File: config.mk
export PLATFORM = ihp-sg13g2
export DESIGN_NAME = stack_arbiter_ctrl
export DESIGN_NICKNAME = d
export VERILOG_FILES = /design/src/rtl/stack_arbiter_ctrl.sv
export SDC_FILE = /design/constraint.sdc
export NUM_CORES = 1
export LEC_CHECK = 0
export BUFFER_PORTS_ARGS = -buffer_cell sg13g2_buf_4
export CAP_MARGIN = 10
export CORE_AREA = 18 18 152 155
export DETAILED_ROUTE_END_ITERATION = 8
export DIE_AREA = 0 0 170 173
export PLACE_DENSITY_LB_ADDON = 0.12
export SLEW_MARGIN = 20
export SYNTH_ARGS = -nofsm -noshare
export SYNTH_HDL_FRONTEND = slang
export SYNTH_SLANG_ARGS = --single-unit
File: constraint.sdc
create_clock -name clk -period 3.2 [get_ports clk]
set_input_delay 0.96 -clock clk [delete_from_list [all_inputs] [get_ports clk]]
set_output_delay 0.96 -clock clk [all_outputs]
set_load 0.01 [all_outputs]
File: src/rtl/stack_arbiter_ctrl.sv
// Two-port arbiter and byte sequencer for the 8-bit hardware stack.
// Splits 16-bit pushes/pops into byte strobes and tracks occupancy for bound checks.
module stack_arbiter_ctrl #(
    parameter int DEPTH = 32,
    parameter int CW    = 6
) (
    input  logic          clk,
    input  logic          rst_n,
    input  logic          flush,
    input  logic          a_req,
    input  logic [1:0]    a_op,
    input  logic [15:0]   a_wdata,
    output logic          a_ack,
    input  logic          b_req,
    input  logic [1:0]    b_op,
    input  logic [15:0]   b_wdata,
    output logic          b_ack,
    output logic [15:0]   rdata,
    output logic          err,
    output logic          stk_push,
    output logic          stk_pop,
    output logic          stk_clr,
    output logic [7:0]    stk_din,
    input  logic [7:0]    stk_dout,
    output logic [CW-1:0] count,
    output logic          busy
);

    typedef enum logic [2:0] {
        IDLE, PUSH_HI, PUSH_LO, POP_A, POP_B, CAP, CAP_HI, ACK
    } state_t;

    state_t        state_q, state_d;
    logic [1:0]    op_q, op_d;
    logic [15:0]   wdata_q, wdata_d;
    logic          id_q, id_d;
    logic          last_b_q, last_b_d;
    logic [CW-1:0] count_q, count_d;
    logic [15:0]   rdata_q, rdata_d;
    logic          err_q, err_d;
    logic          a_ack_q, a_ack_d;
    logic          b_ack_q, b_ack_d;
    logic          stk_push_q, stk_push_d;
    logic          stk_pop_q, stk_pop_d;
    logic [7:0]    stk_din_q, stk_din_d;

    logic          flush_clr;
    logic          grant_b;
    logic [1:0]    sel_op;
    logic [15:0]   sel_wdata;
    logic [CW:0]   count_ext;
    logic [CW:0]   need;
    logic          bound_bad;

    // Round-robin: on a tie, B wins only if A was granted last.
    assign grant_b   = b_req & (~a_req | ~last_b_q);
    assign sel_op    = grant_b ? b_op : a_op;
    assign sel_wdata = grant_b ? b_wdata : a_wdata;
    assign count_ext = {1'b0, count_q};
    assign need      = sel_op[1] ? (CW+1)'(2) : (CW+1)'(1);
    assign bound_bad = sel_op[0] ? (count_ext < need)
                                 : (count_ext + need > (CW+1)'(DEPTH));

    always_comb begin
        state_d    = state_q;
        op_d       = op_q;
        wdata_d    = wdata_q;
        id_d       = id_q;
        last_b_d   = last_b_q;
        rdata_d    = rdata_q;
        err_d      = err_q;
        a_ack_d    = 1'b0;
        b_ack_d    = 1'b0;
        stk_push_d = 1'b0;
        stk_pop_d  = 1'b0;
        stk_din_d  = stk_din_q;
        flush_clr  = 1'b0;

        // Occupancy follows the strobes actually issued to the stack.
        count_d = count_q;
        if (stk_push_q) begin
            count_d = count_q + CW'(1);
        end else if (stk_pop_q) begin
            count_d = count_q - CW'(1);
        end

        case (state_q)
            IDLE: begin
                if (flush) begin
                    flush_clr = 1'b1;
                    count_d   = '0;
                end else if (a_req || b_req) begin
                    op_d     = sel_op;
                    wdata_d  = sel_wdata;
                    id_d     = grant_b;
                    last_b_d = grant_b;
                    err_d    = bound_bad;
                    if (bound_bad) begin
                        state_d = ACK;
                        a_ack_d = ~grant_b;
                        b_ack_d = grant_b;
                    end else begin
                        case (sel_op)
                            2'b10: begin
                                state_d    = PUSH_HI;
                                stk_push_d = 1'b1;
                                stk_din_d  = sel_wdata[15:8];
                            end
                            2'b00: begin
                                state_d    = PUSH_LO;
                                stk_push_d = 1'b1;
                                stk_din_d  = sel_wdata[7:0];
                            end
                            default: begin
                                state_d   = POP_A;
                                stk_pop_d = 1'b1;
                            end
                        endcase
                    end
                end
            end
            PUSH_HI: begin
                state_d    = PUSH_LO;
                stk_push_d = 1'b1;
                stk_din_d  = wdata_q[7:0];
            end
            PUSH_LO: begin
                state_d = ACK;
                a_ack_d = ~id_q;
                b_ack_d = id_q;
            end
            POP_A: begin
                if (op_q[1]) begin
                    state_d   = POP_B;
                    stk_pop_d = 1'b1;
                end else begin
                    state_d = CAP;
                end
            end
            POP_B: begin
                rdata_d = {rdata_q[15:8], stk_dout};
                state_d = CAP_HI;
            end
            CAP: begin
                rdata_d = {8'h00, stk_dout};
                state_d = ACK;
                a_ack_d = ~id_q;
                b_ack_d = id_q;
            end
            CAP_HI: begin
                rdata_d = {stk_dout, rdata_q[7:0]};
                state_d = ACK;
                a_ack_d = ~id_q;
                b_ack_d = id_q;
            end
            ACK: begin
                state_d = IDLE;
            end
            default: begin
                state_d = IDLE;
            end
        endcase
    end

    always_ff @(posedge clk) begin
        if (!rst_n) begin
            state_q    <= IDLE;
            last_b_q   <= 1'b1;
            count_q    <= '0;
            rdata_q    <= '0;
            err_q      <= 1'b0;
            a_ack_q    <= 1'b0;
            b_ack_q    <= 1'b0;
            stk_push_q <= 1'b0;
            stk_pop_q  <= 1'b0;
            stk_din_q  <= '0;
        end else begin
            state_q    <= state_d;
            last_b_q   <= last_b_d;
            count_q    <= count_d;
            rdata_q    <= rdata_d;
            err_q      <= err_d;
            a_ack_q    <= a_ack_d;
            b_ack_q    <= b_ack_d;
            stk_push_q <= stk_push_d;
            stk_pop_q  <= stk_pop_d;
            stk_din_q  <= stk_din_d;
        end
    end

    // Latched request fields are only consumed after a grant, so they need no reset.
    always_ff @(posedge clk) begin
        op_q    <= op_d;
        wdata_q <= wdata_d;
        id_q    <= id_d;
    end

    assign stk_clr  = ~rst_n | flush_clr;
    assign a_ack    = a_ack_q;
    assign b_ack    = b_ack_q;
    assign rdata    = rdata_q;
    assign err      = err_q;
    assign stk_push = stk_push_q;
    assign stk_pop  = stk_pop_q;
    assign stk_din  = stk_din_q;
    assign count    = count_q;
    assign busy     = (state_q != IDLE);

endmodule
### Word-level counts from Yosys, hierarchy flattened

Index checks and enable logic that the tools add are counted.

* output and inout bits: 37
* input port bits: 49
* logic and storage cells: 97
* flip-flop bits (word level): 50

* magnitude comparators: 2
* bitwise operators: 11
* multiplexer cells: 41
* reduce and logical (&&, ||, !) cells: 14
* add/sub/neg operators: 3
* eq/ne operators: 12

Operators by type and width (number)
* one-hot mux 16 bit (3 select lines): 1
* one-hot mux 8 bit (2 select lines): 2
* two-way mux 6 bit: 4
* two-way mux 8 bit: 3
* two-way mux 1 bit: 19
* one-hot mux 3 bit (6 select lines): 1
* two-way mux 16 bit: 1
* == test 3 bit, second input constant: 4
* two-way mux 3 bit: 3
* NOT 1 bit: 8
* one-hot mux 1 bit (2 select lines): 4
* adder 6 x 2 -> 7 bit: 1
* > comparator 7 x 6 -> 1 bit, second input constant: 1
* adder 6 x 1 -> 6 bit, second input constant: 1
* == test 3 x 2 -> 1 bit, second input constant: 2
* < comparator 6 x 2 -> 1 bit: 1
* != test 2 bit, second input constant: 3
* AND reduction 2 bit: 3
* nonzero test 2 bit: 3
* subtractor 6 x 1 -> 6 bit, second input constant: 1
* AND reduction 5 bit: 1
* two-way mux 2 bit: 2
* one-hot mux 2 bit (2 select lines): 1
* == test 3 x 1 -> 1 bit, second input constant: 1
* 11 further kinds: 12

### Logic depth before layout (Yosys ltp)

Gate-level depths: netlist of run 1.

* word-level depth: 12
* gate-level depth with buffers: 8
* gate-level depth less buffers: 5

### Worst setup path after synthesis of run 1

Ideal clock, no wire load.

* path type: input -> output
* from: input flush
* to: output stk_clr
* stages: 3
* arrival: 1.201 ns
* setup slack: 1.039 ns
* required time: 2.240 ns
* path buffers: 1
* path through: inv_1 > o21ai_1 > buf_1

* longest elaborated chain between the ends: 3

Ends and longest elaborated chain
* from (decl): RTL line 9 `input logic flush,`
* two-way mux 1 bit: RTL line 89 `if (flush) begin`
* two-way mux 1 bit: RTL line 87 `case (state_q)`
* OR 1 bit: RTL line 198 `assign stk_clr = ~rst_n | flush_clr;`
* to (decl): RTL line 22 `output logic stk_clr,`

Every way passes these cells.

### Final worst setup path of run 1

Same ends and word-level chain as after synthesis.

==> summary.txt, run 1 <==
Synth
  • Most common library cells after synthesis: 49 x dfrbpq_1, 49 x mux2_1, 27 x nor2_1
  • Netlist cell types: 29
  • Top FF cell, synth: dfrbpq_1
  • Flops & latches, synth: 49
  • Synth area leaders: dfrbpq_1 45%, mux2_1 17%, a21oi_1 4.5%
  • Ys Warns: 1
  • Leading area contributor after synthesis: dfrbpq_1
  • Syn_area_per_cell: between 15 and 20 um2
  • Cells after Synth: 314
  • Cell area after synthesis: 5285 um2
  • Sequential area share after synthesis: 45.42%
  • Share of the synthesized area in the top cell type: roughly 45%

GRT
  • Metal3 usage: roughly a tenth
  • Initial antenna violation count: 0
  • First-pass GRT wire length: approximately 19000 um
  • GRT busiest layer: Metal2
  • Metal2 usage: between 10 and 15%
  • Vias in the first global route: between 2000 and 3000
  • Grt ovf: 0
  • GRT Util Overall: around 5.8%
  • Metal4 usage: 0%
  • Pin count of the biggest net entering global routing: 9

Pwr
  • Worst vdd ir: 0.003776 V
  • P_int: between 1000 and 1500 uW
  • PwrDens: between 200 and 300 nW/um2
  • Part of the power in registers: between 50% and 60%
  • Pleak: roughly 0.73 uW
  • Clock share of power: around an eighth
  • Switch share: between 20% and 30%
  • Switch Pwr: between 500 and 600 uW
  • Combinational Power Share: a little under a third

Flow run
  • Total of max-cap violations: 0

Finish
  • Area of the multi-input gates: ~2600 um2
  • Area Overhead vs Synth: 32.06%
  • Ant diodes: 0
  • Reg area: 2400 um2
  • Filler instances: between 1000 and 1500
  • Share of layout cells above drive strength 1: 21.26%
  • Non-filler cells, final: approximately 460
  • Nets: between 500 and 600

Floorplan
  • Tap Count: 0
  • Die width: about 170 um
  • Io pins: 86
  • Starting density of the core: ~29%
  • Core Footprint: 18160 um2
  • # rows: 36
  • Die area: about 29000 um2
  • Die Ht: roughly 170 um

Placement
  • Post-DP HPWL: 9626 um
  • GP Congestion: ~0.54
  • Buffers on Ports: 85
  • Placed instance count: roughly 450

Clock tree
  • Worst-Skew Late Latency: 230 ps
  • Post-CTS Setup Repair Bufs: 0
  • Number of clock sinks: 49
  • CTS max path bufs: 2
  • Hold-fix buffers at CTS: 0
  • H-tree Lvls: 3
  • CTS buffer count: 9
  • Post_cts resized: 0
  • Root Driver: buf_4
  • CTS tree: built
  • CTS clk-pin slew, worst paths: approximately 50 ps

STA
  • Slew Limit Headroom: approximately 78%
  • Clk_skew: ~5.5 ps
  • Tmin final: about 2500 ps
  • Max-slew violation count: 0
  • RSZ-0062 raised after global routing: no
  • Final setup violation count: 0
  • Tcrit/Tclk final: a little under 80%
  • Final hold violations: 0
  • Worst-Margin Slew: 561.7 ps
  • Max-fanout violation count: 0
  • Post-route setup TNS: 0 ps
  • F_max: a little over 400 MHz

Setup path
  • Top cell by count, worst path: buf_4
  • Worst path max stage delay: approximately 260 ps
  • Crit-path max FO: 7
  • CP endpoint kind: output pin
  • Data required time of the worst path: around 2200 ps
  • Cell family with most CP delay: buffers and inverters
  • Bufs and invs on worst path: 3
  • CP Class: in2out
  • Worst path slowest cell: o21ai_1
  • Crit path DAT: 1520 ps
  • Startpoint types: input pin
  • CP Cell Sequence: buf_4 > inv_1 > o21ai_1 > buf_4

Route
  • Vias per inst: around 5.5
  • Metal2 WL: about 6200 um
  • Remaining antenna violation count after routing: 0
  • Drt initial violations: between 100 and 150
  • Metal3 wire len: 5882 um
  • Vias: roughly 2500
  • DR DRC count: 0
  • Per-cell routed wire length: approximately 26 um
  • Routed WL: 12170 um
  • Metal4 wire length: approximately 90 um
  • Drt pass-1 iters: 4

Outcome
  • Status: finished, final reports clean

Hold path
  • Worst Hold Class: reg2reg
[flip-flops by register name, summed over array words and instances, names as in the netlist]
signal / count
rdata: 16
stk_din: 8
wdata_q: 8
count: 6
state_q: 3
a_ack: 1
b_ack: 1
err: 1
id_q: 1
last_b_q: 1
op_q: 1
stk_pop: 1
stk_push: 1
[through the flow]
step           setup slack, ps  total power, uW  hold slack [ps]  utilization [%]  area, um2
2_1_floorplan             1039             1537            272.6                -       5634
3_3_place_gp             724.9             1776            294.8            37.51       6811
3_5_place_dp             714.0             1780            299.4            37.51       6811
4_1_cts                  712.2             2042            316.0            38.44       6980
5_1_grt                  636.1             2135            324.9            38.44       6980
6_report                 719.9             2010            310.6            38.44       6980
[routing by layer]
layer	share of wire, %	vias to the layer above
Metal1	-	1381
Metal2	51	1120
Metal3	48	15
Metal4	0.74	0
Metal5	0	-
[layout by cell type (no fill, tap or decap), drive strengths merged, types with 4 or more instances in the layout]
| cell type | instances |
|---|---|
| dfrbpq | 49 |
| nand2b | 11 |
| nor2 | 27 |
| and2 | 8 |
| a21oi | 26 |
| a22oi | 17 |
| tiehi | 49 |
| a21o | 5 |
| nand2 | 19 |
| inv | 23 |
| o21ai | 12 |
| nor3 | 22 |
| buf | 112 |
| nor4 | 4 |
| mux2 | 49 |
| nand3 | 6 |
[power groups by stage]
| stage | clock network (uW) | registers [uW] | logic, uW |
|---|---|---|---|
| 5_1_grt | 295 | 1130 | 711 |
| 3_5_place_dp | 0 | 1130 | 650 |
| 4_1_cts | 272 | 1120 | 653 |
| 3_3_place_gp | 0 | 1130 | 647 |
| 2_1_floorplan | 0 | 1120 | 417 |
| 6_report | 254 | 1110 | 642 |
[path summary, 6_finish.rpt]
kind                            depth (start not counted)          to  slack [ps]        from
worst min-delay path                                    2    rdata[7]         310    rdata[7]
worst max register to register                          5  stk_din[7]        1670  state_q[2]
worst min register to register                          2    rdata[7]         310    rdata[7]
worst max-delay path                                    4     stk_clr         720       flush
[final cells by class]
cell class	count	area share (%)
clock buffer	9	1.872
clock inverter	7	0.5459
sequential	49	34.39
inverter	16	1.248
multi-input combinational	228	37.30
timing repair buffer	103	19.55
tie	49	5.095
[worst reg2reg max path: stages, from the launching register on]
cell      delay, ps
dfrbpq_1        210
or3_1           250
nor3_2          220
nand3_1         420
nor3_1          220
nor3_1           80
[cell families after synthesis]
| kind of cell | count (synthesis) | synth area share (%) |
|---|---|---|
| AO/OA/AOI/OAI | 63 | 12.04 |
| XOR/XNOR | 6 | 1.648 |
| buffers and inverters | 36 | 5.184 |
| flip-flops | 49 | 45.42 |
| multiplexers | 49 | 16.82 |
| other | 1 | 0.1373 |
| AND/OR/NAND/NOR | 110 | 18.75 |
Note: power is estimated with default switching activity, not from simulation.
==> inputs of run 2 (changes only) <==
--- a/config.mk
+++ b/config.mk
@@ -5,11 +5,12 @@
 export SDC_FILE = /design/constraint.sdc
 export NUM_CORES = 1
 export LEC_CHECK = 0
+export ABC_AREA = 1
 export BUFFER_PORTS_ARGS = -buffer_cell sg13g2_buf_4
 export CAP_MARGIN = 10
-export CORE_AREA = 18 18 152 155
+export CORE_AREA = 18 18 147 150
 export DETAILED_ROUTE_END_ITERATION = 8
-export DIE_AREA = 0 0 170 173
+export DIE_AREA = 0 0 165 168
 export PLACE_DENSITY_LB_ADDON = 0.12
 export SLEW_MARGIN = 20
 export SYNTH_ARGS = -nofsm -noshare
==> constraint.sdc (replaced) <==
create_clock -name clk -period 2.6 [get_ports clk]
set_input_delay 0.78 -clock clk [delete_from_list [all_inputs] [get_ports clk]]
set_output_delay 0.78 -clock clk [all_outputs]
set_load 0.01 [all_outputs]
==> run 2 against run 1 <==
Compared with the run above:
- register-to-register slack worse by 640 ps
- first-iteration DRC count is 8.8% lower
- synthesized area is 7.1% lower
- sequential power is 23% higher
- utilization is 2.1 points higher
- worst hold slack better by 2.5 ps
- clock skew is 3.2 ps lower
- global-route usage is 0.087 points higher
- critical endpoint unchanged
- largest cell class is now sequential cells
- largest power group unchanged
==> summary.txt, run 2 <==
Clock tree
  • Post_cts resized: 0 (unchanged)
  • CTS tree: built
  • CTS max path bufs: 2 (unchanged)
  • Worst-Skew Late Latency: 240 ps (about the same)
  • Number of clock sinks: 49 (unchanged)
  • CTS clk-pin slew, worst paths: 50 ps (about the same)
  • Root Driver: buf_4
  • Post-CTS Setup Repair Bufs: 0 (unchanged)
  • CTS buffer count: 9 (unchanged)
  • Hold-fix buffers at CTS: 0 (unchanged)
  • H-tree Lvls: 3 (unchanged)

Finish
  • Largest register FFs: 16 (unchanged)
  • Nets: 547 (+8.3%)
  • Area Overhead vs Synth: 36.35%
  • Most common cell after layout, fill and taps aside: buf_4
  • Ant diodes: 0 (unchanged)
  • Most frequent cells in the layout: 94 x buf_4, 62 x nand2_1, 49 x dfrbpq_1, 49 x tiehi, 40 x a21oi_1
  • Share of layout cells above drive strength 1: 20.28% (-0.98 points)
  • Non-Filler Cell Area, Final: 6697 um2 (-4.1%)

GRT
  • Vias in the first global route: 2743 (-1.2%)
  • Initial antenna violation count: 0 (unchanged)
  • Pin count of the biggest net entering global routing: 9 (unchanged)
  • Grt ovf: 0 (unchanged)
  • First-pass GRT wire length: 18150 um (-4.5%)
  • GRT Util Overall: 5.865% (+0.087 points)

Setup path
  • Crit-path max FO: 6 (-1)
  • Startpoint types: input pin
  • Crit path DAT: 1340 ps (-180 ps)
  • R2R Setup Slk: 1030 ps (-640 ps)
  • CP endpoint kind: output pin
  • CP Class: in2out
  • Reg2reg end: stk_din[1]
  • Reg-to-reg startpoint: last_b_q
  • Reg2Reg Depth: 12 (+7)
  • Data required time of the worst path: 1820 ps (-420 ps)

Route
  • Routed WL: 11530 um (-5.2%)
  • Vias per inst: 5.119 (-6.2%)
  • Drt initial violations: 93 (-8.8%)
  • Per-cell routed wire length: 22.92 um (-13%)
  • Remaining antenna violation count after routing: 0 (unchanged)
  • Drt pass-1 iters: 4 (unchanged)
  • DR DRC count: 0 (unchanged)
  • Vias: 2575 (+2.3%)

STA
  • Post-route setup TNS: 0 ps (unchanged)
  • Tcrit/Tclk final: between 80 and 90%
  • Slew Limit Headroom: 83.49% (+5.9 points)
  • Final setup violation count: 0 (unchanged)
  • F_max: around 470 MHz
  • Max-slew violation count: 0 (unchanged)
  • Clk_skew: 2.354 ps (-3.187 ps)
  • Max-fanout violation count: 0 (unchanged)
  • Worst-Margin Slew: 414.0 ps (-147.7 ps)
  • Final hold violations: 0 (unchanged)
  • Tmin final: ~2100 ps
  • RSZ-0062 raised after global routing: no

Synth
  • Netlist cell types: 23 (-21%)
  • Cell area after synthesis: 4912 um2 (-7.1%)
  • Compound-gate portion of the synthesized area: 12.70% (+0.66 points)
  • Share of the synthesized area in the top cell type: 48.88% (+3.5 points)
  • Ys Warns: 1 (unchanged)
  • Cell with the most instances after synthesis: nand2_1
  • Cells after Synth: 346 (+10%)
  • Largest family of logic cells by synthesized area: simple AND/OR/NAND/NOR gates
  • Synth area leaders: dfrbpq_1 49%, nand2_1 9.2%, a21oi_1 7.4%
  • Flops & latches, synth: 49 (unchanged)
  • Leading area contributor after synthesis: dfrbpq_1
  • Syn_area_per_cell: 14.20 um2 (-16%)
  • Simple-Gate Fraction of Synth Area: 31.55% (+13 points)
  • Mux share of post-synthesis cell area: 0% (-17 points)
  • Most common library cells after synthesis: 62 x nand2_1, 49 x dfrbpq_1, 40 x a21oi_1
  • Sequential area share after synthesis: 48.88% (+3.5 points)
  • Xor/xnor share of the synthesized area: 0.5911% (-1.1 points)
  • Top FF cell, synth: dfrbpq_1

Floorplan
  • Starting density of the core: 29.71% (+0.60 points)
  • Die area: 27720 um2 (-5.7%)
  • Core Footprint: 16530 um2 (-9.0%)
  • # rows: 34 (-5.6%)
  • Die width: 165 um (-2.9%)
  • Die Ht: 168 um (-2.9%)
  • Io pins: 86 (unchanged)
  • Tap Count: 0 (unchanged)

Pwr
  • PwrDens: 357.5 nW/um2 (+24%)
  • Pleak: 0.6404 uW (-12%)
  • Worst vdd ir: 0.005028 V (+33%)

Hold path
  • Worst min-delay path startpoint: id_q
  • Worst Hold Class: reg2reg
  • Worst hold stages: 2 (unchanged)
  • Worst Hold Endpoint: b_ack

Flow run
  • Total of max-cap violations: 0 (unchanged)

Placement
  • Placed Area: 6528 um2 (-4.2%)
  • Post-DP HPWL: 9286 um (-3.5%)
  • Buffers on Ports: 85 (unchanged)
  • GP Congestion: 0.5418 (+0.61%)

Outcome
  • Status: finished, final reports clean
[run 2: changes by cell type in the layout (fill, tap and decap cells not counted), moves of 15 or more]
cell / change
inv_1: +15
mux2_1: -49
nand2_1: +43
nand3_1: +20
nand3b_1: +15
[run 2: critical path: stages]
cell and delay (ps):
buf_4 90, inv_1 90, a21oi_1 120, inv_1 140, buf_4 110
[run 2: routing by layer]
layer   global-route usage (%)  up-vias  wire length (um)
Metal1                       -     1441                 -
Metal3                   9.073       19              5088
Metal2                   14.94     1115              6344
Metal4                       0        0                97
Metal5                       0        -                 0
[run 2: logic make-up after synthesis]
logic type / count (synthesis)
XOR/XNOR: 2
flip-flops: 49
AND/OR/NAND/NOR: 181
AO/OA/AOI/OAI: 67
other: 1
buffers and inverters: 46
[run 2: power by group]
| part | switching, uW | internal, uW |
|---|---|---|
| logic | 375 | 333 |
| registers | 81.2 | 1290 |
| clock network | 182 | 136 |
[run 2: final cells by class]
cell class / instances / area [um2]
multi-input combinational: 250 / 2203
clock inverter: 7 / 38.10
tie: 49 / 355.6
clock buffer: 9 / 130.6
inverter: 33 / 183.3
fill: 1096 / 9836
sequential: 49 / 2400
timing repair buffer: 106 / 1386
[run 2: how the worst max path moves through the flow]
| stage | from | end | slack [ps] |
|---|---|---|---|
| finish | rst_n | stk_clr | 480 |
| global route | rst_n | stk_clr | 420 |
| CTS | rst_n | stk_clr | 470 |
| detailed placement | a_req | stk_din[1] | 380 |
| global placement | a_req | stk_din[1] | 430 |
| floorplan | rst_n | stk_clr | 820 |
[run 2: stage by stage]
step                      setup WS [ps]  std cells  utilization [%]  total power, uW  hold WS [ps]
after floorplan                   821.3        394                -             1774         278.0
after global placement            426.7        487            39.49             2096         289.8
after detailed placement          384.6        487            39.49             2105         296.5
after CTS                         468.3        503            40.51             2429         314.5
after global routing              415.0        503            40.51             2557         329.4
final                             482.0        503            40.51             2394         313.1
==> inputs of run 3 (changes only) <==
==> constraint.sdc (replaced) <==
create_clock -name clk -period 2.1 [get_ports clk]
set_input_delay 0.63 -clock clk [delete_from_list [all_inputs] [get_ports clk]]
set_output_delay 0.63 -clock clk [all_outputs]
set_load 0.01 [all_outputs]
==> run 3 against run 2 <==
Compared with the run above:
- sequential share of layout area about the same
- setup slack worse by 170 ps
- clock skew grew 3.7 ps
- wire length decreased by 1.8%
- register-to-register slack worse by 430 ps
==> summary.txt, run 3 (same netlist as run 2, synthesis figures left out) <==
Finish
  • Nets: 548 (+0.18%)
  • Share of layout cells above drive strength 1: 20.24% (-0.040 points)
  • Most common cell after layout, fill and taps aside: buf_4
  • Ant diodes: 0 (unchanged)
  • Non-filler cells, final: 504 (+0.20%)
  • Reg area: 2400 um2 (unchanged)
  • Final core utilization: 40.55% (+0.044 points)
  • Largest register FFs: 16 (unchanged)
  • Most frequent cells in the layout: 94 x buf_4, 62 x nand2_1, 49 x dfrbpq_1, 49 x tiehi, 40 x a21oi_1
  • Filler instances: 1078 (-1.6%)
  • Area of the multi-input gates: 2203 um2 (unchanged)
  • Area Overhead vs Synth: 36.50%

Floorplan
  • Die Ht: 168 um (unchanged)
  • Tap Count: 0 (unchanged)
  • Io pins: 86 (unchanged)
  • Die width: 165 um (unchanged)
  • Core Footprint: 16530 um2 (unchanged)
  • Die area: 27720 um2 (unchanged)
  • # rows: 34 (unchanged)
  • Starting density of the core: 29.71% (unchanged)

Route
  • Routed WL: 11320 um (-1.8%)
  • Vias per inst: 5.093 (-0.51%)
  • Metal3 wire len: 5053 um (-0.69%)
  • Remaining antenna violation count after routing: 0 (unchanged)
  • Drt initial violations: 76 (-18%)
  • Metal4 wire length: 144 um (+48%)
  • DR DRC count: 0 (unchanged)
  • Vias: 2567 (-0.31%)
  • Metal2 WL: 6123 um (-3.5%)
  • Per-cell routed wire length: 22.46 um (-2.0%)
  • Drt pass-1 iters: 4 (unchanged)

Outcome
  • Status: finished, final reports clean

GRT
  • Grt ovf: 0 (unchanged)
  • GRT Util Overall: 5.726% (-0.14 points)
  • Pin count of the biggest net entering global routing: 9 (unchanged)
  • First-pass GRT wire length: 17760 um (-2.1%)
  • Vias in the first global route: 2765 (+0.80%)
  • Initial antenna violation count: 0 (unchanged)

STA
  • F_max: 558.7 MHz
  • Tcrit/Tclk final: between 80% and 90%
  • Worst-Margin Slew: 347.7 ps (-66.36 ps)
  • Clk_skew: 6.030 ps (+3.677 ps)
  • Slew Limit Headroom: 86.13% (+2.6 points)
  • Final hold slack: 313.0 ps (-0.08000 ps)
  • Max-slew violation count: 0 (unchanged)
  • Max-fanout violation count: 0 (unchanged)
  • Post-route setup TNS: 0 ps (unchanged)
  • Final setup violation count: 0 (unchanged)
  • RSZ-0062 raised after global routing: no
  • Tmin final: around 1800 ps
  • Final hold violations: 0 (unchanged)

Setup path
  • Crit-path max FO: 6 (unchanged)
  • CP endpoint kind: output pin
  • CP Class: in2out
  • Crit path DAT: 1160 ps (-180 ps)
  • Data required time of the worst path: 1470 ps (-350 ps)
  • Startpoint types: input pin

Placement
  • Buffers on Ports: 85 (unchanged)
  • Post-DP HPWL: 9203 um (-0.89%)
  • GP Congestion: 0.5590 (+3.2%)
  • Placed instance count: 488 (+0.21%)

Flow run
  • Total of max-cap violations: 0 (unchanged)

Clock tree
  • Hold-fix buffers at CTS: 0 (unchanged)
  • Post_cts resized: 0 (unchanged)
  • Number of clock sinks: 49 (unchanged)
  • Root Driver: buf_4
  • CTS clk-pin slew, worst paths: 50 ps (about the same)
  • CTS max path bufs: 2 (unchanged)
  • Worst-Skew Late Latency: 230 ps (about the same)
  • Post-CTS Setup Repair Bufs: 0 (unchanged)
  • CTS buffer count: 9 (unchanged)
  • H-tree Lvls: 3 (unchanged)
  • CTS tree: built

Pwr
  • Total power: 2964 uW (+24%)
  • Pleak: 0.6460 uW (+0.88%)
  • Worst vdd ir: 0.005905 V (+17%)
  • Part of the power in registers: 57.3% (+0.2 points)
  • Switch Pwr: 788.1 uW (+24%)
  • Switch share: 26.59% (-0.043 points)
  • Clock share of power: 13.2% (about the same)
  • Combinational Power Share: 29.5% (about the same)
  • P_int: 2175 uW (+24%)
  • PwrDens: 442.1 nW/um2 (+24%)

Hold path
  • Worst Hold Class: reg2reg
## run 3: through the flow
stage / cell area (um2) / setup slack [ps]
after global placement: 6535 / 177.2
after CTS: 6704 / 268.2
after detailed placement: 6535 / 111.9
after global routing: 6704 / 172.7
after floorplan: 5260 / 587.0
final: 6704 / 310.3
## run 3: power by group through the flow
stage / sequential [uW] / clock (uW) / combinational [uW]
3_3_place_gp: 1720 / 0 / 883
4_1_cts: 1700 / 412 / 892
2_1_floorplan: 1710 / 0 / 485
6_report: 1700 / 392 / 875
3_5_place_dp: 1720 / 0 / 887
5_1_grt: 1720 / 448 / 993
## run 3: critical path: stages
cell and delay (ps):
buf_4 80, inv_1 80, a21oi_1 110, inv_1 140, buf_4 110
## run 3: final timing paths
path / startpoint / cells past startpoint / slack, ps / endpoint
min: id_q / 2 / 310 / b_ack
max: rst_n / 5 / 310 / stk_clr
min reg2reg: id_q / 2 / 310 / b_ack
max reg2reg: last_b_q / 12 / 600 / stk_din[0]
## run 3: area by class of cell
cell class	count	share of cell area [%]
sequential	49	35.81
multi-input combinational	250	32.86
timing repair buffer	107	20.78
tie	49	5.304
inverter	33	2.733
clock buffer	9	1.949
clock inverter	7	0.5683
## run 3: layer usage
metal / GRT usage (%) / share of wire, %
Metal4: 0 / 1.3
Metal5: 0 / 0
Metal3: 9.369 / 45
Metal2: 13.95 / 54
